==> src/rtl/mac_mul_sequencer_pkg.sv <==
// ============================================================================
// Module   : mac_mul_sequencer_pkg
// Brief    : FSM state encoding, cfg codes and cfg helpers for the sequencer.
// Revision : 1.0
// ============================================================================
`default_nettype none

package mac_mul_sequencer_pkg;

  typedef enum logic [1:0] {
    ST_IDLE = 2'd0,
    ST_RUN  = 2'd1,
    ST_DONE = 2'd2
  } state_t;

  localparam logic [1:0] CFG_SINGLE = 2'b00;
  localparam logic [1:0] CFG_DUAL   = 2'b01;
  localparam logic [1:0] CFG_QUAD   = 2'b10;
  localparam logic [1:0] CFG_RSVD   = 2'b11;

  // The reserved code is executed (and reported) as a single-byte operation.
  function automatic logic [1:0] cfg_normalize(input logic [1:0] cfg);
    return (cfg == CFG_RSVD) ? CFG_SINGLE : cfg;
  endfunction

  function automatic logic [1:0] cfg_last_beat(input logic [1:0] cfg);
    case (cfg)
      CFG_DUAL: return 2'd1;
      CFG_QUAD: return 2'd3;
      default:  return 2'd0;
    endcase
  endfunction

endpackage

`default_nettype wire

==> src/rtl/mac_mul_sequencer_beat_ctr.sv <==
// ============================================================================
// Module   : mac_mul_beat_ctr
// Brief    : Beat index counter with terminal-count flag against last_i.
// Revision : 1.0
// ============================================================================
`default_nettype none

module mac_mul_beat_ctr (
  input  logic       clk,
  input  logic       rst,
  input  logic       clr_i,
  input  logic       inc_i,
  input  logic [1:0] last_i,
  output logic [1:0] k_o,
  output logic       tc_o
);

  logic [1:0] k_q;
  logic [1:0] k_d;

  always_comb begin
    k_d = k_q;
    if (clr_i) begin
      k_d = '0;
    end else if (inc_i) begin
      k_d = k_q + 2'd1;
    end
  end

  always_ff @(posedge clk) begin
    if (rst) begin
      k_q <= '0;
    end else begin
      k_q <= k_d;
    end
  end

  assign k_o  = k_q;
  assign tc_o = (k_q == last_i);

endmodule

`default_nettype wire

==> src/rtl/mac_mul_sequencer.sv <==
// ============================================================================
// Module   : mac_mul_sequencer
// Brief    : Byte-serial multiply sequencer; accumulates shifted partial
//            products returned by an external A*byte multiply block.
// Revision : 1.0
// ============================================================================
`default_nettype none

module mac_mul_sequencer
  import mac_mul_sequencer_pkg::*;
#(
  parameter int MAC_CONF_WIDTH = 2,
  parameter int MAC_MIN_WIDTH  = 8,
  parameter int MAC_INT_WIDTH  = 5 * MAC_MIN_WIDTH,
  parameter int MAC_PROD_WIDTH = 8 * MAC_MIN_WIDTH
) (
  input  logic                        clk,
  input  logic                        rst,
  input  logic                        en,
  input  logic                        in_valid,
  output logic                        in_ready,
  input  logic [4*MAC_MIN_WIDTH-1:0]  in_a,
  input  logic [4*MAC_MIN_WIDTH-1:0]  in_b,
  input  logic [MAC_CONF_WIDTH-1:0]   in_cfg,
  output logic [MAC_MIN_WIDTH-1:0]    mul_a0,
  output logic [MAC_MIN_WIDTH-1:0]    mul_a1,
  output logic [MAC_MIN_WIDTH-1:0]    mul_a2,
  output logic [MAC_MIN_WIDTH-1:0]    mul_a3,
  output logic [MAC_MIN_WIDTH-1:0]    mul_b0,
  output logic [MAC_CONF_WIDTH-1:0]   mul_cfg,
  input  logic [MAC_INT_WIDTH-1:0]    mul_c,
  output logic                        out_valid,
  input  logic                        out_ready,
  output logic [MAC_PROD_WIDTH-1:0]   out_prod,
  output logic [MAC_CONF_WIDTH-1:0]   out_cfg
);

  localparam int C_OP_WIDTH = 4 * MAC_MIN_WIDTH;

  state_t                    state_q, state_d;
  logic [C_OP_WIDTH-1:0]     a_q, a_d;
  logic [C_OP_WIDTH-1:0]     b_q, b_d;
  logic [MAC_CONF_WIDTH-1:0] cfg_q, cfg_d;
  logic [MAC_PROD_WIDTH-1:0] acc_q, acc_d;

  logic                      w_run;
  logic                      w_clr;
  logic                      w_inc;
  logic                      w_tc;
  logic [1:0]                w_k;
  logic [1:0]                w_last;
  logic [MAC_CONF_WIDTH-1:0] w_cfg_norm;
  logic [MAC_PROD_WIDTH-1:0] w_beat_term;
  logic [MAC_MIN_WIDTH-1:0]  w_b_byte;
  logic [MAC_MIN_WIDTH-1:0]  w_a_byte [4];

  assign w_run      = (state_q == ST_RUN);
  assign w_cfg_norm = MAC_CONF_WIDTH'(cfg_normalize(in_cfg[1:0]));
  assign w_last     = cfg_last_beat(cfg_q[1:0]);

  mac_mul_beat_ctr u_beat_ctr (
    .clk    (clk),
    .rst    (rst),
    .clr_i  (w_clr),
    .inc_i  (w_inc),
    .last_i (w_last),
    .k_o    (w_k),
    .tc_o   (w_tc)
  );

  // Beat k selects B byte k and weights the returned partial product by 2^(8k).
  always_comb begin
    w_beat_term = '0;
    w_b_byte    = '0;
    for (int i = 0; i < 4; i++) begin
      if (w_k == 2'(i)) begin
        w_beat_term = MAC_PROD_WIDTH'(mul_c) << (i * MAC_MIN_WIDTH);
        w_b_byte    = b_q[i*MAC_MIN_WIDTH +: MAC_MIN_WIDTH];
      end
    end
  end

  for (genvar gi = 0; gi < 4; gi++) begin : g_a_byte
    assign w_a_byte[gi] = (w_run && (2'(gi) <= w_last))
                        ? a_q[gi*MAC_MIN_WIDTH +: MAC_MIN_WIDTH] : '0;
  end

  always_comb begin
    state_d = state_q;
    a_d     = a_q;
    b_d     = b_q;
    cfg_d   = cfg_q;
    acc_d   = acc_q;
    w_clr   = 1'b0;
    w_inc   = 1'b0;
    case (state_q)
      ST_IDLE: begin
        if (in_valid) begin
          a_d     = in_a;
          b_d     = in_b;
          cfg_d   = w_cfg_norm;
          acc_d   = '0;
          w_clr   = 1'b1;
          state_d = ST_RUN;
        end
      end
      ST_RUN: begin
        if (en) begin
          acc_d = acc_q + w_beat_term;
          w_inc = 1'b1;
          if (w_tc) begin
            state_d = ST_DONE;
          end
        end
      end
      ST_DONE: begin
        if (out_ready) begin
          state_d = ST_IDLE;
        end
      end
      default: state_d = ST_IDLE;
    endcase
  end

  always_ff @(posedge clk) begin
    if (rst) begin
      state_q <= ST_IDLE;
      a_q     <= '0;
      b_q     <= '0;
      cfg_q   <= '0;
      acc_q   <= '0;
    end else begin
      state_q <= state_d;
      a_q     <= a_d;
      b_q     <= b_d;
      cfg_q   <= cfg_d;
      acc_q   <= acc_d;
    end
  end

  assign in_ready  = (state_q == ST_IDLE);
  assign out_valid = (state_q == ST_DONE);
  assign out_prod  = out_valid ? acc_q : '0;
  assign out_cfg   = out_valid ? cfg_q : '0;

  assign mul_a0  = w_a_byte[0];
  assign mul_a1  = w_a_byte[1];
  assign mul_a2  = w_a_byte[2];
  assign mul_a3  = w_a_byte[3];
  assign mul_b0  = w_run ? w_b_byte : '0;
  assign mul_cfg = w_run ? cfg_q : '0;

endmodule

`default_nettype wire

==> config.mk <==
export PLATFORM = asap7
export DESIGN_NAME = mac_mul_sequencer
export DESIGN_NICKNAME = d
export VERILOG_FILES = /design/src/rtl/mac_mul_sequencer_pkg.sv /design/src/rtl/mac_mul_sequencer_beat_ctr.sv /design/src/rtl/mac_mul_sequencer.sv
export SDC_FILE = /design/constraint.sdc
export NUM_CORES = 1
export LEC_CHECK = 0
export CORE_ASPECT_RATIO = 2
export CORE_MARGIN = 1.5
export CORE_UTILIZATION = 33
export CORNER = TC
export DETAILED_ROUTE_END_ITERATION = 7
export DONT_BUFFER_PORTS = 1
export GPL_TIMING_DRIVEN = 0
export SLEW_MARGIN = 20
export SYNTH_ARGS = -nofsm -noshare
export SYNTH_HDL_FRONTEND = slang
export SYNTH_HIERARCHICAL = 1
export SYNTH_MINIMUM_KEEP_SIZE = 0
export SYNTH_SLANG_ARGS = --single-unit
export TNS_END_PERCENT = 30
==> constraint.sdc <==
# times in ps, capacitances in fF
create_clock -name clk -period 1177 [get_ports clk]
set_input_delay 117.7 -clock clk [delete_from_list [all_inputs] [get_ports clk]]
set_output_delay 117.7 -clock clk [all_outputs]
set_load 5 [all_outputs]
==> asap7_excerpts/config.mk <==
# Excerpt of asap7/config.mk
# The design's config.mk overrides what is set with ?=.
export DONT_USE_CELLS          = *x1p*_ASAP7* *xp*_ASAP7*
export DONT_USE_CELLS          += SDF* ICG*
export MIN_ROUTING_LAYER       ?= M2
export MIN_CLK_ROUTING_LAYER   ?= M4
export MAX_ROUTING_LAYER       ?= M7
==> asap7_excerpts/tech.lef <==
# Excerpt of asap7/lef/asap7_tech_1x_201209.lef
LAYER M1
  TYPE ROUTING ;
  DIRECTION VERTICAL ;
  PITCH 0.036 ;
  WIDTH 0.018 ;
END M1
LAYER M2
  TYPE ROUTING ;
  DIRECTION HORIZONTAL ;
  WIDTH 0.018 ;
  PITCH 0.045 0.036 ;
END M2
LAYER M3
  TYPE ROUTING ;
  DIRECTION VERTICAL ;
  PITCH 0.036 ;
  WIDTH 0.018 ;
END M3
LAYER M4
  TYPE ROUTING ;
  DIRECTION HORIZONTAL ;
  PITCH 0.048 ;
  WIDTH 0.024 ;
END M4
LAYER M5
  TYPE ROUTING ;
  DIRECTION VERTICAL ;
  PITCH 0.048 ;
  WIDTH 0.024 ;
END M5
LAYER M6
  TYPE ROUTING ;
  DIRECTION HORIZONTAL ;
  PITCH 0.064 ;
  WIDTH 0.032 ;
END M6
LAYER M7
  TYPE ROUTING ;
  DIRECTION VERTICAL ;
  PITCH 0.064 ;
  WIDTH 0.032 ;
  TYPE ROUTING ;
  DIRECTION VERTICAL ;
END M7
# Excerpt of asap7/lef/asap7sc7p5t_28_R_1x_220121a.lef
SITE asap7sc7p5t
  CLASS CORE ;
  SIZE 0.054 BY 0.270 ;
END asap7sc7p5t
==> asap7_excerpts/setRC.tcl <==
# Excerpt of asap7/setRC.tcl
# kohm/um and fF/um, for estimates until the routed wires are extracted.
set_layer_rc -layer M2 -resistance 4.62311E-02 -capacitance 1.84542E-01
set_layer_rc -layer M3 -resistance 3.63251E-02 -capacitance 1.53955E-01
set_layer_rc -layer M4 -resistance 2.03083E-02 -capacitance 1.89434E-01
set_layer_rc -layer M5 -resistance 1.93005E-02 -capacitance 1.71593E-01
set_layer_rc -layer M6 -resistance 1.18619E-02 -capacitance 1.76146E-01
set_layer_rc -layer M7 -resistance 1.25311E-02 -capacitance 1.47030E-01
set_wire_rc -signal -resistance 3.23151E-02 -capacitance 1.73323E-01
set_wire_rc -clock -resistance 5.13971E-02 -capacitance 1.44549E-01
==> asap7_excerpts/cells.lib <==
/* Excerpt of the cell library that the flow read, with its values unchanged. Cells: for some kinds
   of gate, the type with the most instances after synthesis of the first run. Some cells of the
   worst setup path after layout of the first run are included. Some of that path's arcs have their
   delay table, in full. Units and nominal conditions, the same in each file, are given once.
   Everything else is left out. */
/* asap7/lib/NLDM/asap7sc7p5t_INVBUF_RVT_TT_nldm_220122.lib.gz */
library (asap7sc7p5t_INVBUF_RVT_TT_nldm_211120) {
  delay_model : table_lookup;
  capacitive_load_unit (1,ff);
  leakage_power_unit : "1pW";
  time_unit : "1ps";
  voltage_unit : "1V";
  nom_temperature : 25;
  nom_voltage : 0.7;
  operating_conditions (PVT_0P7V_25C) {
    process : 1;
    temperature : 25;
    voltage : 0.7;
  }
  lu_table_template (delay_template_7x7_x1) {
    variable_1 : input_net_transition;
    variable_2 : total_output_net_capacitance;
  }
  cell (BUFx2_ASAP7_75t_R) {
    area : 0.0729;
    pin (Y) {
      direction : output;
      function : "A";
      max_capacitance : 92.16;
      timing () {
        related_pin : "A";
        timing_sense : positive_unate;
        timing_type : combinational;
        cell_rise (delay_template_7x7_x1) {
          index_1 ("5, 10, 20, 40, 80, 160, 320");
          index_2 ("1.44, 2.88, 5.76, 11.52, 23.04, 46.08, 92.16");
          values ( \
            "17.1391, 20.4947, 26.5415, 38.1179, 60.9729, 106.576, 197.685", \
            "18.9382, 22.2233, 28.3809, 39.8884, 62.7182, 108.327, 199.436", \
            "22.2077, 25.515, 31.5351, 43.0399, 65.9169, 111.526, 202.637", \
            "27.6291, 31.04, 37.1229, 48.6769, 71.4952, 117.088, 208.215", \
            "34.9755, 38.488, 44.615, 56.2311, 79.1033, 124.755, 215.846", \
            "44.65, 48.4698, 54.6971, 66.3408, 89.2373, 135.164, 226.117", \
            "56.8816, 61.3067, 67.9985, 79.7046, 102.412, 148.057, 239.265" \
          );
        }
      }
    }
    pin (A) {
      direction : input;
      capacitance : 0.534279;
    }
  }
  cell (INVx1_ASAP7_75t_R) {
    area : 0.04374;
    leakage_power () {
      value : 51.1588;
    }
    pin (Y) {
      direction : output;
      function : "!A";
      max_capacitance : 46.08;
    }
    pin (A) {
      direction : input;
      capacitance : 0.619928;
    }
  }
}
/* asap7/lib/NLDM/asap7sc7p5t_OA_RVT_TT_nldm_211120.lib.gz */
library (asap7sc7p5t_OA_RVT_TT_nldm_211120) {
  lu_table_template (delay_template_7x7_x1) {
    variable_1 : input_net_transition;
    variable_2 : total_output_net_capacitance;
  }
  cell (OA211x2_ASAP7_75t_R) {
    area : 0.11664;
    leakage_power () {
      value : 158.446;
    }
    pin (Y) {
      direction : output;
      function : "(A1 * B * C) + (A2 * B * C)";
      max_capacitance : 92.16;
    }
    pin (A1) {
      direction : input;
      capacitance : 0.488092;
    }
    pin (A2) {
      direction : input;
      capacitance : 0.516908;
    }
    pin (B) {
      direction : input;
      capacitance : 0.393812;
    }
    pin (C) {
      direction : input;
      capacitance : 0.404454;
    }
  }
  cell (OA21x2_ASAP7_75t_R) {
    area : 0.10206;
    pin (Y) {
      direction : output;
      function : "(A1 * B) + (A2 * B)";
      max_capacitance : 92.16;
      timing () {
        related_pin : "A2";
        timing_sense : positive_unate;
        timing_type : combinational;
        cell_fall (delay_template_7x7_x1) {
          index_1 ("5, 10, 20, 40, 80, 160, 320");
          index_2 ("1.44, 2.88, 5.76, 11.52, 23.04, 46.08, 92.16");
          values ( \
            "23.7496, 27.2029, 32.9431, 43.0255, 62.0723, 99.6304, 174.522", \
            "25.1128, 28.5773, 34.3032, 44.415, 63.4473, 101.005, 175.893", \
            "28.2634, 31.7266, 37.4671, 47.5623, 66.6215, 104.268, 179.098", \
            "34.282, 37.7652, 43.53, 53.5663, 72.6427, 110.264, 185.039", \
            "42.9291, 46.6267, 52.5942, 62.9456, 82.053, 119.585, 194.456", \
            "55.0393, 59.0121, 65.3016, 75.7632, 95.0174, 132.842, 207.39", \
            "71.4792, 75.9554, 82.7653, 93.5677, 112.82, 150.28, 225.441" \
          );
        }
      }
    }
    pin (A1) {
      direction : input;
      capacitance : 0.554684;
    }
    pin (A2) {
      direction : input;
      capacitance : 0.584891;
    }
    pin (B) {
      direction : input;
      capacitance : 0.572654;
    }
  }
}
/* asap7/lib/NLDM/asap7sc7p5t_SEQ_RVT_TT_nldm_220123.lib */
library (asap7sc7p5t_SEQ_RVT_TT_nldm_220123) {
  cell (DFFHQNx1_ASAP7_75t_R) {
    area : 0.2916;
    leakage_power () {
      value : 229.737;
    }
    pin (QN) {
      direction : output;
      function : "IQN";
      max_capacitance : 46.08;
    }
    pin (CLK) {
      direction : input;
      capacitance : 0.474736;
    }
    pin (D) {
      direction : input;
      capacitance : 0.558822;
    }
    ff (IQN,IQNN) {
      clocked_on : "CLK";
      next_state : "!D";
    }
  }
}
/* asap7/lib/NLDM/asap7sc7p5t_SIMPLE_RVT_TT_nldm_211120.lib.gz */
library (asap7sc7p5t_SIMPLE_RVT_TT_nldm_211120) {
  lu_table_template (delay_template_7x7_x1) {
    variable_1 : input_net_transition;
    variable_2 : total_output_net_capacitance;
  }
  cell (AND3x1_ASAP7_75t_R) {
    area : 0.08748;
    leakage_power () {
      value : 100.76;
    }
    pin (Y) {
      direction : output;
      function : "(A * B * C)";
      max_capacitance : 46.08;
    }
    pin (A) {
      direction : input;
      capacitance : 0.589755;
    }
    pin (B) {
      direction : input;
      capacitance : 0.553015;
    }
    pin (C) {
      direction : input;
      capacitance : 0.55229;
    }
  }
  cell (NAND2x1_ASAP7_75t_R) {
    area : 0.08748;
    leakage_power () {
      value : 91.2355;
    }
    pin (Y) {
      direction : output;
      function : "(!A) + (!B)";
      max_capacitance : 46.08;
      timing () {
        related_pin : "B";
        timing_sense : negative_unate;
        timing_type : combinational;
        cell_fall (delay_template_7x7_x1) {
          index_1 ("5, 10, 20, 40, 80, 160, 320");
          index_2 ("0.72, 1.44, 2.88, 5.76, 11.52, 23.04, 46.08");
          values ( \
            "6.5223, 8.65977, 12.8212, 21.0656, 37.5115, 70.413, 136.198", \
            "8.14373, 10.2745, 14.4145, 22.6994, 39.1016, 72.107, 137.834", \
            "10.2158, 13.1088, 17.7457, 25.9856, 42.3784, 75.3163, 141.036", \
            "12.9037, 16.8992, 23.1671, 32.7547, 49.335, 82.1571, 147.899", \
            "15.9811, 21.3879, 30.0204, 43.0511, 62.8081, 95.4389, 161.352", \
            "19.2702, 26.6206, 38.4652, 56.308, 82.4591, 122.475, 188.335", \
            "21.6028, 31.7518, 47.6553, 72.2157, 108.6, 161.703, 241.635" \
          );
        }
      }
    }
    pin (A) {
      direction : input;
      capacitance : 0.990183;
    }
    pin (B) {
      direction : input;
      capacitance : 0.990331;
    }
  }
}
## Cells and area after synthesis of the first run, for the excerpt's cell types

Cells by type:

| cell type | number | area of all instances (um2) |
|---|---|---|
| NAND2x1 | 177 | 15.484 |
| OA211x2 | 155 | 18.079 |
| OA21x2 | 150 | 15.309 |
| INVx1 | 137 | 5.992 |
| DFFHQNx1 | 134 | 39.074 |
| AND3x1 | 122 | 10.673 |
| BUFx2 | 103 | 7.509 |
| other types (42) | 973 | 111.902 |
| all cells | 1951 | 224.022 |

## Slew, load and delay along the final worst setup path of the first run

With extracted wires. A load is pins plus wire; the timer also models wire resistance, so a delay can differ from the table's value at that load.

- Path kind: register to output
- Clock arrival at the launching flip-flop: 84.2 ps

Arcs:

| cell type | timing arc | transitions | input wire delay (ps) | input slew (ps) | fanout | load (fF) | cell delay (ps) |
|---|---|---|---|---|---|---|---|
| DFFHQNx1 | CLK to QN | rise to fall | 0.0 | 13.7 | 3 | 3.35 | 63.8 |
| INVx2 | A to Y | fall to rise | 0.3 | 38.9 | 3 | 5.01 | 24.9 |
| BUFx12f | A to Y | rise to rise | 1.1 | 32.3 | 10 | 14.30 | 25.6 |
| BUFx12f | A to Y | rise to rise | 2.6 | 19.6 | 10 | 9.41 | 20.9 |
| BUFx4f | A to Y | rise to rise | 0.7 | 13.7 | 10 | 10.68 | 27.1 |
| BUFx3 | A to Y | rise to rise | 0.9 | 29.2 | 10 | 11.50 | 35.5 |
| BUFx2 | A to Y | rise to rise | 0.7 | 41.0 | 10 | 10.21 | 45.4 |
| BUFx2 | A to Y | rise to rise | 2.0 | 51.7 | 10 | 9.64 | 46.5 |
| BUFx2 | A to Y | rise to rise | 1.3 | 48.7 | 10 | 11.98 | 50.3 |
| NAND2x1 | B to Y | rise to fall | 2.3 | 59.8 | 1 | 0.43 | 12.5 |
| OA211x2 | B to Y | fall to fall | 0.0 | 15.3 | 1 | 1.80 | 39.5 |
| OA21x2 | A2 to Y | fall to fall | 0.4 | 16.8 | 1 | 6.54 | 36.9 |

- Arrival: 527.3 ps
- Required time: 1059.3 ps
- Path slack: 532.0 ps

==> results of run 1 <==
## per-stage QoR
stage	util (%)	setup WS [ps]	total power, mW	hold WS [ps]
after floorplan	-	655	0.300	57.7
after global placement	34.4	602	0.322	60.2
after detailed placement	34.4	600	0.322	61.1
after CTS	35.6	538	0.509	41.1
after global routing	35.6	519	0.521	38.7
final	35.6	532	0.510	40.6
## power breakdown
group | total (mW) | internal [mW] | leakage [nW] | switching (mW)
Sequential | 0.161 | 0.151 | 29.9 | 0.0101
Clock | 0.189 | 0.111 | 10.8 | 0.0788
Combinational | 0.160 | 0.0684 | 186 | 0.0910
Total | 0.510 | 0.330 | 227 | 0.180
## cell usage in the layout, fill, tap and decap left out, types with 5 or more instances in the layout
master / count
AO21x1: 112
OR4x1: 34
OA211x2: 155
BUFx2: 104
XNOR2x1: 5
BUFx3: 7
AND3x1: 122
OAI21x1: 42
NOR3x1: 24
NAND3x1: 14
AND5x1: 6
AO31x2: 7
MAJx2: 30
AND4x1: 36
NAND2x1: 177
AO211x2: 19
OR3x1: 102
INVx1: 137
OA21x2: 150
AOI21x1: 50
AOI211x1: 26
AO22x1: 11
DFFHQNx1: 134
XOR2x2: 10
OAI22x1: 7
OR2x2: 72
OA31x2: 12
XNOR2x2: 57
OA22x2: 6
BUFx16f: 16
AND2x2: 90
AO32x1: 22
AO221x1: 12
NOR2x1: 109
AOI22x1: 15
## layout make-up
cell class                      instances  area (um^2)
Clock inverter                         12         2.14
Multi-Input combinational cell       1556          169
Clock buffer                           20         5.79
Inverter                              141         6.27
Tap cell                              272         7.93
Sequential cell                       134         39.1
Buffer                                120         9.99
Fill cell                            3372          434
## worst min-delay path by stage
stage,to,from,slack (ps),cells past startpoint
after CTS,state_q[1]$_SDFFE_PP0P_,out_ready,41,2
after global placement,acc_q[41]$_SDFFE_PP0P_,acc_q[41]$_SDFFE_PP0P_,60,1
after detailed placement,acc_q[41]$_SDFFE_PP0P_,acc_q[41]$_SDFFE_PP0P_,61,1
final,state_q[1]$_SDFFE_PP0P_,out_ready,41,2
after global routing,state_q[1]$_SDFFE_PP0P_,out_ready,39,2
after floorplan,acc_q[41]$_SDFFE_PP0P_,acc_q[41]$_SDFFE_PP0P_,58,1
## critical path: cells and delay by family, from the launching register on
kind	cells	cell delay, ps
compound gates	2	76
simple gates	1	13
flops	1	64
buf+inv	8	276
## metal layers
layer  part of all wire, %  GRT usage [%]  routed length [um]
M2                      37           23.6                2860
M3                      45           19.9                3490
M4                      16           5.99                1210
M5                     2.7           2.13                 210
M6                   0.013              0                   1
M7                   0.064         0.0651                   5
## cells by family (layout without fill, tap and decap cells)
kind of cell,Yosys count,count (layout)
compound gates,659,659
buf+inv,261,293
flops,134,134
xor+xnor,72,72
simple gates,795,795
fa+ha+maj,30,30
## sequential cells by signal, summed over array words and instances (netlist names)
name / cells
a_q: 32
acc_q: 64
b_q: 32
cfg_q: 2
state_q: 2
u_beat_ctr/k_o: 2
==> run metrics, run 1 <==
DR pass1 iterations 4; setup slack, reg-to-reg ~600 ps; synth top area cells DFFHQNx1 (17%), OA211x2 (8.1%), NAND2x1 (6.9%); Resize count post-CTS 0; Antenna Nets Post-Route 0; adder-cell share of the synthesized area 1.76%; crit path to mul_b0[2]; critical path class flop to primary output; CP dominant cell by count BUFx2; Worst Path Required approximately 1100 ps; first-pass GRT wire length between 10000 and 15000 um; top_reg_cell synth DFFHQNx1; final non-filler cell total between 2k and 2.5k; Iter 0 DRT Violations between 400 and 500; Distinct cells, synth 49; P per Cell Area between 2000 and 2500 nW/um^2; GPL Wtd Cong approximately 0.64; largest net degree at the start of global routing 17; worst r2r src u_beat_ctr/k_o[0]$_SDFFE_PP0P_; GR Overflow Total 0; status completed; Syn Area/Cell 0.115 um^2; Sink Count 134; Slowest cell on crit path DFFHQNx1; share of the synthesized area in the top cell type between 10% and 20%; Post-Syn Instances a little under 2k; Tmin final 645 ps; Seq/Total Area, Yosys 17.4%; dpl cells 2223; Post-Syn Area roughly 220 um^2; Setup TNS 0 ps; Compound-Gate Fraction of Synth Area 35.4%; TritonCTS clock tree built; clk slew on worst S/H paths 16 ps; DP HPWL just over 6000 um; RR Endpoint acc_q[41]$_SDFFE_PP0P_; Yosys warnings 33; clock buffer depth 2; H-Tree Depth 4; vias in the first global route roughly 17k; Peak VDD IR approximately 1.2 mV; final setup fails 0; CP Cell Sequence INVx2 > BUFx12f > BUFx12f > BUFx4f > BUFx3 > BUFx2 > BUFx2 > BUFx2 > NAND2x1 > OA211x2 > OA21x2; XOR/XNOR share of the synthesized area 5.19%; # rows 136; max-cap violation count 0; PortBufs 0; count leader, synth NAND2x1; simple-gate share of the synthesized area roughly a third; syn_nets between 2k and 2.5k; via count about 20k; Post-route DRC 0; synthesized flop and latch total between 100 and 150; largest family of logic cells by synthesized area compound AO/OA/AOI/OAI gates; area leader, netlist DFFHQNx1; post-route cell area between 200 and 250 um^2; DP Area between 200 and 250 um^2; share of layout cells above drive strength 1 between 30% and 40%; Worst setup SP type flop; Ant. Diodes 0; clk_skew 11.1 ps; FMAX ~1600 MHz; final hold violations 0; Layout area overhead 7.08%; hold_buf cts 0; RSZ-0062 raised after global routing false; routed len/inst 3.45 um; Inserted Clock Buffers 17; clock root buffer master BUFx8; Vias/cell 8.75; Post-Route WL a little under 8000 um; Hold Crit Class input pin to flop; most instantiated cells after synthesis NAND2x1 (177), OA211x2 (155), OA21x2 (150), INVx1 (137), DFFHQNx1 (134); crit path capture type primary output; worst skew pair latency ~86 ps; setup bufs post-CTS 0; Die Area ~850 um^2; critical path arrival around 530 ps; worst rel slew slack between 60% and 70%; cells on worst reg2reg path 14; Core ar. about 670 um^2; Final nets between 2k and 2.5k; ys async rst share 0%; Max Transition Viols Final 0; Leak between 200 and 250 nW; Slowest Stage Delay on Critical Path roughly 64 ps; worst-path maximum fanout 10; initial core utilization about 33%; die height between 30 and 40 um; overall global routing resource usage between 10% and 20%; crit path from u_beat_ctr/k_o[1]$_SDFFE_PP0P_; die width approximately 21 um; # IOs 221; final worst path period share a little over half; Worst Max-Slew Pin Slew 111 ps
No activity file was read; power rests on OpenSTA's default activity.
==> run 2: changes to the inputs <==
==> constraint.sdc (replaced) <==
# times in ps, capacitances in fF
create_clock -name clk -period 534 [get_ports clk]
set_input_delay 53.4 -clock clk [delete_from_list [all_inputs] [get_ports clk]]
set_output_delay 53.4 -clock clk [all_outputs]
set_load 5 [all_outputs]
==> run metrics, run 2 (synthesis gave the netlist of run 1 again) <==
status completed; Leak 250 nW (+10%); hold depth 2 (unchanged); FMAX about 1900 MHz; worst-path maximum fanout 10 (unchanged); Hold Crit Class input pin to flop; # IOs 221 (unchanged); critical path arrival 606 ps (+79 ps); clock root buffer master BUFx8; TritonCTS clock tree built; final hold violations 0 (unchanged); Iter 0 DRT Violations 493 (+15%); final setup fails 0 (unchanged); clk slew on worst S/H paths 14 ps (-2 ps); initial core utilization 33.2% (unchanged); first-pass GRT wire length 11000 um (+2.0%); share of layout cells above drive strength 1 45.0% (+5.8 points); post-route cell area 255 um^2 (+6.4%); H-Tree Depth 4 (unchanged); area occupied by multi-input gates 169 um^2 (+0.40%); DP HPWL 6240 um (unchanged); Worst Path Required 607 ps (-452 ps); routed wl M3 3650 um (+4.6%); die height 39.8 um (unchanged); M4 WL 1210 um (-0.16%); cells on worst reg2reg path 15 (+1); Routed M2 length 2920 um (+2.1%); Final nets 2258 (+8.5%); Vias/cell 8.53 (-2.5%); GR Overflow Total 0 (unchanged); # rows 136 (unchanged); max-cap violation count 0 (unchanged); Sink Count 134 (unchanged); Worst setup SP type flop; Post-route DRC 0 (unchanged); Largest register FFs 64 (unchanged); most frequent cells in the layout BUFx2 (219), NAND2x1 (177), OA211x2 (155), OA21x2 (150), INVx1 (137); via count 20.7k (+5.2%); Antenna Nets Post-Route 0 (unchanged); RSZ-0062 raised after global routing true; FILL cells 3395 (+0.68%); critical path class flop to flop; Max Transition Viols Final 0 (unchanged); P per Cell Area 4540 nW/um^2 (+110%); worst rel slew slack 65.3% (+0.13 points); Die Area 854 um^2 (unchanged); Flop pwr share 30.7% (-0.9 points); Ant. Diodes 0 (unchanged); switching share of power 35.1% (-0.15 points); routed len/inst 3.29 um (-4.8%); GPL Wtd Cong 0.640 (unchanged); Peak VDD IR 2.84 mV (+130%); DR pass1 iterations 4 (unchanged); overall global routing resource usage 10.7% (+0.16 points); Comb power frac 33.3% (+2.0 points); Inserted Clock Buffers 17 (unchanged); Final Total Pwr 1.16 mW (+130%); die width 21.4 um (unchanged); Psw 0.407 mW (+130%); Tmin final about 530 ps; crit path capture type flop; Post-Route WL 7990 um (+2.7%); Largest Register acc_q; Worst Max-Slew Pin Slew 111 ps (-0.425 ps); Layout area overhead 14.0%; Core ar. 674 um^2 (unchanged); Clk pwr share 36.1% (-1.0 points); PortBufs 0 (unchanged); DP Area 232 um^2 (unchanged); vias in the first global route 17.6k (+4.1%); final worst path period share between 90% and 100%; internal power 0.751 mW (+130%); Largest regs acc_q x64, a_q x32, b_q x32; most common library cell in the layout ignoring fill and taps BUFx2; worst skew pair latency 86 ps (about the same); clk_skew 10.5 ps (-0.541 ps); Core Util, Final 37.9% (+2.3 points); area taken by flip-flops and latches 39.1 um^2 (about the same); largest net degree at the start of global routing 17 (unchanged); clock buffer depth 2 (unchanged)
-- run 2: per-layer routing --
layer	global-route usage [%]	part of all wire (%)
M7	0.0651	0.063
M6	0	0.025
M5	2.08	2.5
M4	5.50	15
M3	20.5	46
M2	24.3	36
-- run 2: through the flow --
step,hold slack (ps),TNS (ps),worst slack (ps),instances
4_1_cts,0.0801,-0.380,-0.380,2381
2_1_floorplan,57.7,0,31.4,1951
6_report,2.57,0,0.675,2432
5_1_grt,0.317,-18.6,-3.93,2432
3_5_place_dp,61.1,-142,-26.6,2223
3_3_place_gp,60.2,-127,-23.4,2223
-- run 2: cell type report --
class                      count  area share (%)
sequential                   134            15.3
buffer                       120            4.20
clock inverter                12           0.839
tap                          272            3.11
multi-input combinational   1556            66.3
inverter                     141            2.47
clock buffer                  20            2.27
timing repair buffer         177            5.47
-- run 2: repair_timing --
item                       in CTS  in global routing
setup endpoints to repair      30                 31
setup buffers                   9                 38
pin swaps                       6                 50
hold endpoints to repair       74                 10
resized for setup              11                 41
cloned                          0                  3
hold buffers                  117                 10
-- run 2: worst paths after layout --
path,start,to,slack (ps)
worst min register to register,acc_q[41]$_SDFFE_PP0P_,acc_q[41]$_SDFFE_PP0P_,62
worst max register to register,u_beat_ctr/k_o[1]$_SDFFE_PP0P_,acc_q[51]$_SDFFE_PP0P_,0.7
worst min-delay path,in_b[16],b_q[16]$_SDFFE_PP0P_,3
worst max-delay path,u_beat_ctr/k_o[1]$_SDFFE_PP0P_,acc_q[51]$_SDFFE_PP0P_,0.7
-- run 2: power groups by stage --
stage | clock network [mW] | registers (mW) | logic [mW]
floorplan | 0 | 0.360 | 0.300
global placement | 0 | 0.363 | 0.345
global route | 0.428 | 0.357 | 0.398
finish | 0.418 | 0.355 | 0.385
detailed placement | 0 | 0.363 | 0.347
CTS | 0.419 | 0.355 | 0.370
-- run 2: critical path, cell delays in order (launching register included) --
cell and delay, ps:
DFFHQNx1 58, INVx2 18, BUFx12f 24, BUFx12f 21, BUFx6f 22, BUFx12f 21, OA211x2 34, OA21x2 28
OR4x1 51, OR3x1 40, AO21x1 28, OA211x2 39, OA211x2 42, AO21x1 32, AO21x1 25, AO32x1 31
